<file path="config.mk">
export PLATFORM = ihp-sg13g2
export DESIGN_NAME = multicycle_control
export DESIGN_NICKNAME = d
export VERILOG_FILES = /design/src/rtl/multicycle_control.sv
export SDC_FILE = /design/constraint.sdc
export NUM_CORES = 1
export LEC_CHECK = 0
export BUFFER_PORTS_ARGS = -buffer_cell sg13g2_buf_1
export CELL_PAD_IN_SITES_DETAIL_PLACEMENT = 1
export CELL_PAD_IN_SITES_GLOBAL_PLACEMENT = 1
export CORE_UTILIZATION = 40
export DETAILED_ROUTE_END_ITERATION = 6
export PLACE_DENSITY = 0.75
export REMOVE_ABC_BUFFERS = 1
export SETUP_SLACK_MARGIN = 0.4
export SKIP_LAST_GASP = 1
export SLEW_MARGIN = 20
export SYNTH_ARGS = -nofsm -noshare
export SYNTH_HDL_FRONTEND = slang
export SYNTH_SLANG_ARGS = --single-unit
</file>
<file path="constraint.sdc">
create_clock -name Clk -period 1.37 [get_ports Clk]
set_clock_uncertainty 0.05 [all_clocks]
set_input_delay 0.0685 -clock Clk [delete_from_list [all_inputs] [get_ports Clk]]
set_output_delay 0.0685 -clock Clk [all_outputs]
set_load 0.02 [all_outputs]
</file>
<file path="src/rtl/multicycle_control.sv">
// Multi-cycle LEGv8 control unit: FETCH/DECODE/EXEC/MEM/WB sequencer with memory
// handshakes, timeout and illegal-opcode traps, and a retired-instruction counter.
module multicycle_control #(
    parameter int OPCODE_W = 11,
    parameter int ALUOP_W  = 4,
    parameter int TIMEOUT  = 16,
    parameter int COUNT_W  = 32
) (
    input  logic                Clk,
    input  logic                Reset_L,
    input  logic [OPCODE_W-1:0] opcode,
    input  logic                imem_ready,
    input  logic                dmem_ready,
    input  logic                zero,
    output logic                imem_req,
    output logic                ir_write,
    output logic                pc_write,
    output logic                reg2loc,
    output logic                alusrc,
    output logic                mem2reg,
    output logic                regwrite,
    output logic                memread,
    output logic                memwrite,
    output logic                branch,
    output logic                uncond_branch,
    output logic                zornz,
    output logic [ALUOP_W-1:0]  aluop,
    output logic [2:0]          signop,
    output logic [2:0]          state,
    output logic [1:0]          trap_cause,
    output logic [COUNT_W-1:0]  retired
);

    localparam int WAIT_W = $clog2(TIMEOUT + 1);

    typedef enum logic [2:0] {
        S_FETCH  = 3'd0,
        S_DECODE = 3'd1,
        S_EXEC   = 3'd2,
        S_MEM    = 3'd3,
        S_WB     = 3'd4,
        S_TRAP   = 3'd7
    } state_e;

    typedef enum logic [3:0] {
        C_ILL, C_AND, C_ORR, C_ADD, C_SUB, C_ADDI, C_SUBI,
        C_MOVZ, C_LDUR, C_STUR, C_B, C_CBZ, C_CBNZ
    } cls_e;

    function automatic cls_e classify(input logic [10:0] op);
        cls_e c;
        casez (op)
            11'b11111000010: c = C_LDUR;
            11'b11111000000: c = C_STUR;
            11'b10001011000: c = C_ADD;
            11'b11001011000: c = C_SUB;
            11'b10001010000: c = C_AND;
            11'b10101010000: c = C_ORR;
            11'b10110100???: c = C_CBZ;
            11'b10110101???: c = C_CBNZ;
            11'b000101?????: c = C_B;
            11'b1001000100?: c = C_ADDI;
            11'b1101000100?: c = C_SUBI;
            11'b110100101??: c = C_MOVZ;
            default:         c = C_ILL;
        endcase
        return c;
    endfunction

    state_e                state_q, state_d;
    logic [WAIT_W-1:0]     wait_q, wait_d;
    logic [OPCODE_W-1:0]   op_q, op_d;
    logic [1:0]            trap_q, trap_d;
    logic [COUNT_W-1:0]    retired_q, retired_d;
    cls_e                  dec_cls, cur_cls;
    logic                  retire;
    logic                  wait_expired;

    assign dec_cls      = classify(opcode[10:0]);
    assign cur_cls      = classify(op_q[10:0]);
    assign wait_expired = (wait_q == WAIT_W'(TIMEOUT - 1));

    always_ff @(posedge Clk) begin
        if (!Reset_L) begin
            state_q   <= S_FETCH;
            wait_q    <= '0;
            op_q      <= '0;
            trap_q    <= 2'b00;
            retired_q <= '0;
        end else begin
            state_q   <= state_d;
            wait_q    <= wait_d;
            op_q      <= op_d;
            trap_q    <= trap_d;
            retired_q <= retired_d;
        end
    end

    always_comb begin
        state_d = state_q;
        wait_d  = wait_q;
        op_d    = op_q;
        trap_d  = trap_q;
        retire  = 1'b0;
        case (state_q)
            S_FETCH: begin
                if (imem_ready) begin
                    state_d = S_DECODE;
                    wait_d  = '0;
                end else if (wait_expired) begin
                    state_d = S_TRAP;
                    trap_d  = 2'b10;
                    wait_d  = '0;
                end else begin
                    wait_d = wait_q + WAIT_W'(1);
                end
            end
            S_DECODE: begin
                op_d = opcode;
                if (dec_cls == C_ILL) begin
                    state_d = S_TRAP;
                    trap_d  = 2'b01;
                end else begin
                    state_d = S_EXEC;
                end
            end
            S_EXEC: begin
                case (cur_cls)
                    C_B, C_CBZ, C_CBNZ: begin
                        state_d = S_FETCH;
                        retire  = 1'b1;
                    end
                    C_LDUR, C_STUR: state_d = S_MEM;
                    default:        state_d = S_WB;
                endcase
            end
            S_MEM: begin
                if (dmem_ready) begin
                    wait_d = '0;
                    if (cur_cls == C_LDUR) begin
                        state_d = S_WB;
                    end else begin
                        state_d = S_FETCH;
                        retire  = 1'b1;
                    end
                end else if (wait_expired) begin
                    state_d = S_TRAP;
                    trap_d  = 2'b10;
                    wait_d  = '0;
                end else begin
                    wait_d = wait_q + WAIT_W'(1);
                end
            end
            S_WB: begin
                state_d = S_FETCH;
                retire  = 1'b1;
            end
            S_TRAP: state_d = S_TRAP;
            // Unused encodings recover to a clean fetch.
            default: begin
                state_d = S_FETCH;
                wait_d  = '0;
            end
        endcase
        retired_d = retire ? retired_q + COUNT_W'(1) : retired_q;
    end

    always_comb begin
        imem_req      = 1'b0;
        ir_write      = 1'b0;
        pc_write      = 1'b0;
        reg2loc       = 1'b0;
        alusrc        = 1'b0;
        mem2reg       = 1'b0;
        regwrite      = 1'b0;
        memread       = 1'b0;
        memwrite      = 1'b0;
        branch        = 1'b0;
        uncond_branch = 1'b0;
        zornz         = 1'b0;
        aluop         = '0;
        signop        = 3'b000;
        case (state_q)
            S_FETCH: begin
                imem_req = 1'b1;
                ir_write = imem_ready;
                pc_write = imem_ready;
            end
            S_EXEC: begin
                case (cur_cls)
                    C_AND:  aluop = ALUOP_W'(4'b0000);
                    C_ORR:  aluop = ALUOP_W'(4'b0001);
                    C_ADD:  aluop = ALUOP_W'(4'b0010);
                    C_SUB:  aluop = ALUOP_W'(4'b0110);
                    C_ADDI: begin aluop = ALUOP_W'(4'b0010); alusrc = 1'b1; end
                    C_SUBI: begin aluop = ALUOP_W'(4'b0110); alusrc = 1'b1; end
                    C_MOVZ: begin aluop = ALUOP_W'(4'b1000); alusrc = 1'b1; signop = 3'b100; end
                    C_LDUR: begin aluop = ALUOP_W'(4'b0010); alusrc = 1'b1; signop = 3'b001; end
                    C_STUR: begin
                        aluop   = ALUOP_W'(4'b0010);
                        alusrc  = 1'b1;
                        reg2loc = 1'b1;
                        signop  = 3'b001;
                    end
                    C_B: begin
                        uncond_branch = 1'b1;
                        pc_write      = 1'b1;
                        signop        = 3'b010;
                    end
                    C_CBZ, C_CBNZ: begin
                        aluop    = ALUOP_W'(4'b0111);
                        reg2loc  = 1'b1;
                        signop   = 3'b011;
                        branch   = 1'b1;
                        zornz    = (cur_cls == C_CBZ);
                        pc_write = (cur_cls == C_CBZ) ? zero : ~zero;
                    end
                    default: ;
                endcase
            end
            S_MEM: begin
                alusrc   = 1'b1;
                aluop    = ALUOP_W'(4'b0010);
                memread  = (cur_cls == C_LDUR);
                memwrite = (cur_cls == C_STUR);
            end
            S_WB: begin
                regwrite = 1'b1;
                mem2reg  = (cur_cls == C_LDUR);
            end
            default: ;
        endcase
    end

    assign state      = state_q;
    assign trap_cause = trap_q;
    assign retired    = retired_q;

endmodule

</file>
==> results of run 1 <==
synth_stat cells:
| master | count |
|---|---|
| tiehi | 1 |
| buf_2 | 7 |
| nand3b_1 | 5 |
| nor3_1 | 18 |
| or2_1 | 4 |
| and3_1 | 4 |
| o21ai_1 | 25 |
| nor4_2 | 7 |
| a21oi_2 | 1 |
| nand2_1 | 33 |
| or4_1 | 8 |
| buf_4 | 2 |
| and4_1 | 2 |
| a21o_1 | 2 |
| nor4_1 | 4 |
| xnor2_1 | 5 |
| or3_1 | 10 |
| a22oi_1 | 2 |
| nor2_1 | 51 |
| a221oi_1 | 6 |
| mux2_1 | 17 |
| nor2b_1 | 8 |
| or4_2 | 1 |
| nand4_1 | 9 |
| nor2_2 | 1 |
| xor2_1 | 4 |
| dfrbpq_1 | 53 |
| inv_1 | 21 |
| nand3_1 | 21 |
| a21oi_1 | 33 |
| buf_1 | 20 |
| nand2b_1 | 11 |
| and2_1 | 18 |
| buf_8 | 2 |
| nor3_2 | 2 |
per-layer routing:
| layer | GRT usage [%] | part of all wire (%) | up-vias |
|---|---|---|---|
| Metal1 | - | - | 1921 |
| Metal2 | 22.2 | 57 | 1802 |
| Metal3 | 12.3 | 38 | 127 |
| Metal4 | 0 | 4.8 | 0 |
| Metal5 | 0 | 0 | - |
critical path, delay by kind of cell (launching register included):
family | cells | cell delay (ns)
AND/OR/NAND/NOR | 3 | 0.43
AO/OA/AOI/OAI | 2 | 0.25
flip-flops | 1 | 0.19
buffers and inverters | 3 | 0.31
power by group:
group          switching [W]  total, W  internal, W
logic               0.000990   0.00191     0.000924
clock network       0.000356  0.000606     0.000250
registers           0.000103   0.00242      0.00232
total                0.00145   0.00494      0.00349
logic make-up after synthesis:
group / share of synthesized area, %
AO/OA/AOI/OAI: 10.9
XOR/XNOR: 2.11
buffers and inverters: 6.45
flip-flops: 41.9
multiplexers: 4.98
other: 0.117
AND/OR/NAND/NOR: 33.5
cells in the final DEF, fill, tap and decap left out, types with 4 or more instances in the layout:
| cell type | Yosys | routed |
|---|---|---|
| xor2_1 | 4 | 4 |
| inv_1 | 21 | 22 |
| mux2_1 | 17 | 17 |
| nand3_1 | 21 | 21 |
| nand2b_1 | 11 | 9 |
| or3_1 | 10 | 10 |
| xnor2_1 | 5 | 5 |
| and2_1 | 18 | 16 |
| nor4_2 | 7 | 10 |
| buf_8 | 2 | 32 |
| nand3b_1 | 5 | 5 |
| a21oi_2 | 1 | 9 |
| o21ai_1 | 25 | 25 |
| dfrbpq_2 | 0 | 7 |
| buf_1 | 20 | 125 |
| nand2_2 | 0 | 6 |
| a221oi_1 | 6 | 6 |
| buf_2 | 7 | 38 |
| tiehi | 1 | 53 |
| nor3_2 | 2 | 15 |
| nor2_2 | 1 | 12 |
| nand2_1 | 33 | 27 |
| nor2b_1 | 8 | 6 |
| buf_4 | 2 | 16 |
| or2_1 | 4 | 4 |
| nor2_1 | 51 | 40 |
| nor3_1 | 18 | 5 |
| or4_1 | 8 | 8 |
| a21oi_1 | 33 | 25 |
| nand4_1 | 9 | 9 |
| dlygate4sd3_1 | 0 | 6 |
| dfrbpq_1 | 53 | 46 |
| and3_1 | 4 | 4 |
final cells by class:
type / count / area (sq um) / area share [%]
Clock inverter: 3 / 16.3 / 0.183
Clock buffer: 9 / 131 / 1.47
Multi-Input combinational cell: 312 / 3440 / 38.7
Tie cell: 53 / 385 / 4.32
Inverter: 21 / 118 / 1.32
Sequential cell: 53 / 2610 / 29.3
Timing Repair Buffer: 208 / 2210 / 24.8
flip-flops by register name, indices dropped and copies added (netlist names):
| register | cells |
|---|---|
| op_q | 11 |
| state | 3 |
| trap_cause | 2 |
| wait_q | 5 |
| retired | 32 |
through the flow:
| step | cells | cell area (sq um) | utilization [%] |
|---|---|---|---|
| 2_1_floorplan | 439 | 6290 | - |
| 3_3_place_gp | 603 | 7590 | 50.7 |
| 3_5_place_dp | 603 | 7590 | 50.7 |
| 4_1_cts | 638 | 8360 | 55.8 |
| 5_1_grt | 659 | 8910 | 59.5 |
| 6_report | 659 | 8910 | 59.5 |
worst min path at each step:
stage | to | slack, ns
final | op_q[6] | 0.03
after global routing | op_q[9] | 0.03
after CTS | op_q[9] | 0.009
after detailed placement | op_q[0] | 0.22
after global placement | op_q[0] | 0.22
after floorplan | retired[14] | 0.13
timing repair:
action                                  CTS  global route
setup buffers                            17            21
gates resized for setup                  89            66
endpoints found under the setup margin   73            73
endpoints found under the hold margin     6             0
hold buffers                              6             0
pin swaps                                40            44
cloned                                    0             0
==> results_dict.tcl, run 1 <==
set metrics [dict create \
    fillers 1053 \
    drc_errors 0 \
    post-route-period-util_pct 113 \
    synth_seq_cells 53 \
    wl_metal3_microns 6900 \
    total_power_w 0.00494 \
    syn-cell-area_sq_um 6190 \
    power.leakage_nw 358 \
    h-tree-depth 3 \
    wl_metal4_microns 863 \
    wl_metal2_microns 10200 \
    synthCells 418 \
    n_tap_cell 0 \
    power_density_nw_per_um2 555 \
    wl_per_cell_microns 27.3 \
    cts_sinks 53 \
    dp_slack_ns -0.0861 \
    end_kind "output pin" \
    die_x_microns 159 \
    max_stage_delay_ns 0.25 \
    slew_headroom_pct 91.0 \
    maxSlewViolCount 0 \
    cp_data_arrival_time_ns 1.43 \
    fmax_mhz 646 \
    nNetsFinal 674 \
    ys_warn_count 1 \
    synth_top_area_share_pct 41.9 \
    holdWs_ns 0.0336 \
    die_y_microns 159 \
    via_per_inst 5.84 \
    num_rows 32 \
    reg2reg_from "op_q[4]" \
    drt-initial-drc-count 240 \
    grt_start_max_net_pins 9 \
    globalRouteOverflowTotal 0 \
    fin_setup_tns_ns -4.82 \
    ant_nets 0 \
    grt_pass1_wl_microns 24700 \
    crit_top_cell "o21ai_1" \
    critical-path-slowest-cell "or4_1" \
    seq_area_frac_synth_pct 41.9 \
    route.vias.total 3850 \
    cts_tree "built" \
    hold_start "opcode[6]" \
    min_period_ns 1.55 \
    cp-endpoint "aluop[2]" \
    gp_congestion 0.519 \
    die_area_sq_um 25400 \
    wl_microns 18000 \
    port_buffers 71 \
    antenna_found_initial 0 \
    num_io_pins 72 \
    first_pass_iters 4 \
    cp-startpoint "op_q[1]" \
    core_region_area_sq_um 15000 \
    clockBufferDepth 2 \
    cp_cell_sequence "inv_1, buf_1, nand2_1, or4_1, nor3_2, o21ai_1, o21ai_1, buf_2" \
    clock_latency_ns 0.24 \
    hold_viol_final 0 \
    clockRootBuffer "buf_4" \
    min_path_type "in -> reg" \
    initial_core_util_pct 41.3 \
    worst-path-max-fanout 3 \
    ys_types 35 \
    ir_drop_mv 7.54 \
    track_usage_pct 8.31 \
    synth_area_per_cell_sq_um 14.8 \
    yosysTopAreaCell "dfrbpq_1" \
    synthTopCellsByArea "dfrbpq_1, nor2_1, mux2_1, a21oi_1, nand2_1" \
    clk_pin_slew_ns 0.05 \
    drive_gt1_share_pct 23.4 \
    outcome "complete, but fails checks" \
    reg2reg_depth 11 \
    critPathLaunchType "flip-flop" \
    setup_viol 47 \
    violations "setup timing" \
    maxCapViolCount 0 \
    min_path_cells 3 \
    fanout_violations 0 \
    setup.worst_path.class "reg -> out" \
    rsz0062_at_grt "true" \
    cp.required_ns 1.25 \
    worst-slew-pin-transition_ns 0.224 \
    n_antenna_cell 0 \
    rrSetupSlack_ns -0.18 \
    timing.rr.end "retired[8]" \
    cts_made_buffers 9 \
    grt_pass1_vias 3754 \
    worst_slack_ns -0.177 \
    area_growth_pct 43.9 \
    hpwl_microns 12000 \
]
Note: power is estimated with default switching activity, not from simulation.
==> run 2: changes to the inputs <==
--- a/config.mk
+++ b/config.mk
@@ -13,6 +13,7 @@
 export PLACE_DENSITY = 0.75
 export REMOVE_ABC_BUFFERS = 1
 export SETUP_SLACK_MARGIN = 0.4
+export SKIP_CTS_REPAIR_TIMING = 1
 export SKIP_LAST_GASP = 1
 export SLEW_MARGIN = 20
 export SYNTH_ARGS = -nofsm -noshare
==> results_dict.tcl, run 2 (synthesis results as in run 1) <==
set metrics [dict create \
    clockBufferDepth 2 \
    h-tree-depth 3 \
    drt-initial-drc-count 220 \
    fanout_violations 0 \
    post-route-period-util_pct 109 \
    wl_per_cell_microns 24.4 \
    total_power_w 0.00469 \
    track_usage_pct 7.82 \
    reg2reg_depth 9 \
    worst-slew-pin-transition_ns 0.223 \
    drc_errors 0 \
    wl_metal4_microns 440 \
    min_period_ns 1.50 \
    critPathLaunchType "flip-flop" \
    wl_microns 15800 \
    min_path_type "in -> reg" \
    cts_sinks 53 \
    die_x_microns 159 \
    outcome "complete, but fails checks" \
    die_area_sq_um 25400 \
    end_kind "flip-flop" \
    most-common-layout-cells "buf_1, tiehi, dfrbpq_1" \
    first_pass_iters 5 \
    maxSlewViolCount 0 \
    maxCapViolCount 0 \
    fin_setup_tns_ns -3.17 \
    top_layer_used "Metal4" \
    cts_tree "built" \
    wl_metal3_microns 6540 \
    rsz0062_at_grt "true" \
    initial_core_util_pct 41.3 \
    hold_viol_final 0 \
    n_tap_cell 0 \
    mostFrequentLayoutCell "buf_1" \
    route.vias.total 3630 \
    placedInstanceArea_sq_um 7590 \
    worst_slack_ns -0.125 \
    worst-path-max-fanout 6 \
    grt_start_max_net_pins 9 \
    globalRouteOverflowTotal 0 \
    cp.required_ns 1.44 \
    area_growth_pct 37.8 \
    clockRootBuffer "buf_4" \
    cts_made_buffers 9 \
    largest_reg_flops 32 \
    clock_latency_ns 0.24 \
    setup_viol 40 \
    nNetsFinal 662 \
    grt_pass1_wl_microns 23400 \
    core_region_area_sq_um 15000 \
    grt_pass1_vias 3653 \
    cp_data_arrival_time_ns 1.56 \
    power.leakage_nw 374 \
    n_antenna_cell 0 \
    cp-startpoint "op_q[6]" \
    die_y_microns 159 \
    port_buffers 71 \
    wl_metal2_microns 8830 \
    slew_headroom_pct 91.1 \
    ir_drop_mv 9.94 \
    ant_nets 0 \
    setup.worst_path.class "reg -> reg" \
    min_path_cells 3 \
    num_io_pins 72 \
    violations "setup timing" \
    power_density_nw_per_um2 549 \
    clk_pin_slew_ns 0.05 \
    dp_cells 603 \
    hpwl_microns 12000 \
    antenna_found_initial 0 \
    hold_start "opcode[7]" \
    drive_gt1_share_pct 19.8 \
    reg2reg_from "op_q[6]" \
    num_rows 32 \
    final_util_pct 57.0 \
    instances_no_fill 647 \
    final_design_area_no_fill_sq_um 8530 \
    via_per_inst 5.61 \
    gp_congestion 0.519 \
    fmax_mhz 669 \
]
==> run 2: cell count changes in the layout (fill, tap and decap cells not counted), moves of 2 or more <==
cell / previous run / this run
nor2_2: 12 / 8
nor2_1: 40 / 44
a21oi_2: 9 / 4
nor3_1: 5 / 7
nor3_2: 15 / 13
buf_8: 32 / 18
buf_1: 125 / 127
buf_4: 16 / 18
a21oi_1: 25 / 30
==> run 2: path summary, 6_finish.rpt <==
check	slack, ns	to
max	-0.13	retired[24]
min	0.0004	op_q[7]
max reg2reg	-0.13	retired[24]
min reg2reg	0.26	trap_cause[0]
==> run 2: through the flow <==
| step | hold WS (ns) | setup WS, ns |
|---|---|---|
| floorplan | 0.127 | -0.753 |
| detailed placement | 0.220 | -0.0861 |
| CTS | -0.0405 | -0.210 |
| finish | 0.000433 | -0.125 |
| global route | 0.0162 | -0.236 |
| global placement | 0.224 | -0.0441 |
==> run 2: per-layer routing <==
layer	vias up	GRT usage, %
Metal1	1900	-
Metal2	1657	20.5
Metal3	73	11.8
Metal4	0	0.0355
Metal5	-	0
==> run 2: critical path, stage by stage (launching register included) <==
cell and delay (ns):
dfrbpq_1 0.18, nand2b_1 0.09, buf_2 0.09, or4_1 0.23
a21oi_2 0.10, a221oi_1 0.10, buf_4 0.13, buf_8 0.08
nor4_2 0.14, mux2_1 0.19
==> run 2: where the power goes <==
group,switching [W],internal (W)
clock,0.000349,0.000249
sequential,0.0000947,0.00232
combinational,0.000883,0.000794
total,0.00133,0.00336
==> run 2: cell type report <==
type,count,area (sq um)
Inverter,21,118
Sequential cell,53,2610
Tie cell,53,385
Fill cell,1069,6450
Clock buffer,9,131
Timing Repair Buffer,196,1890
Multi-Input combinational cell,312,3380
Clock inverter,3,16.3
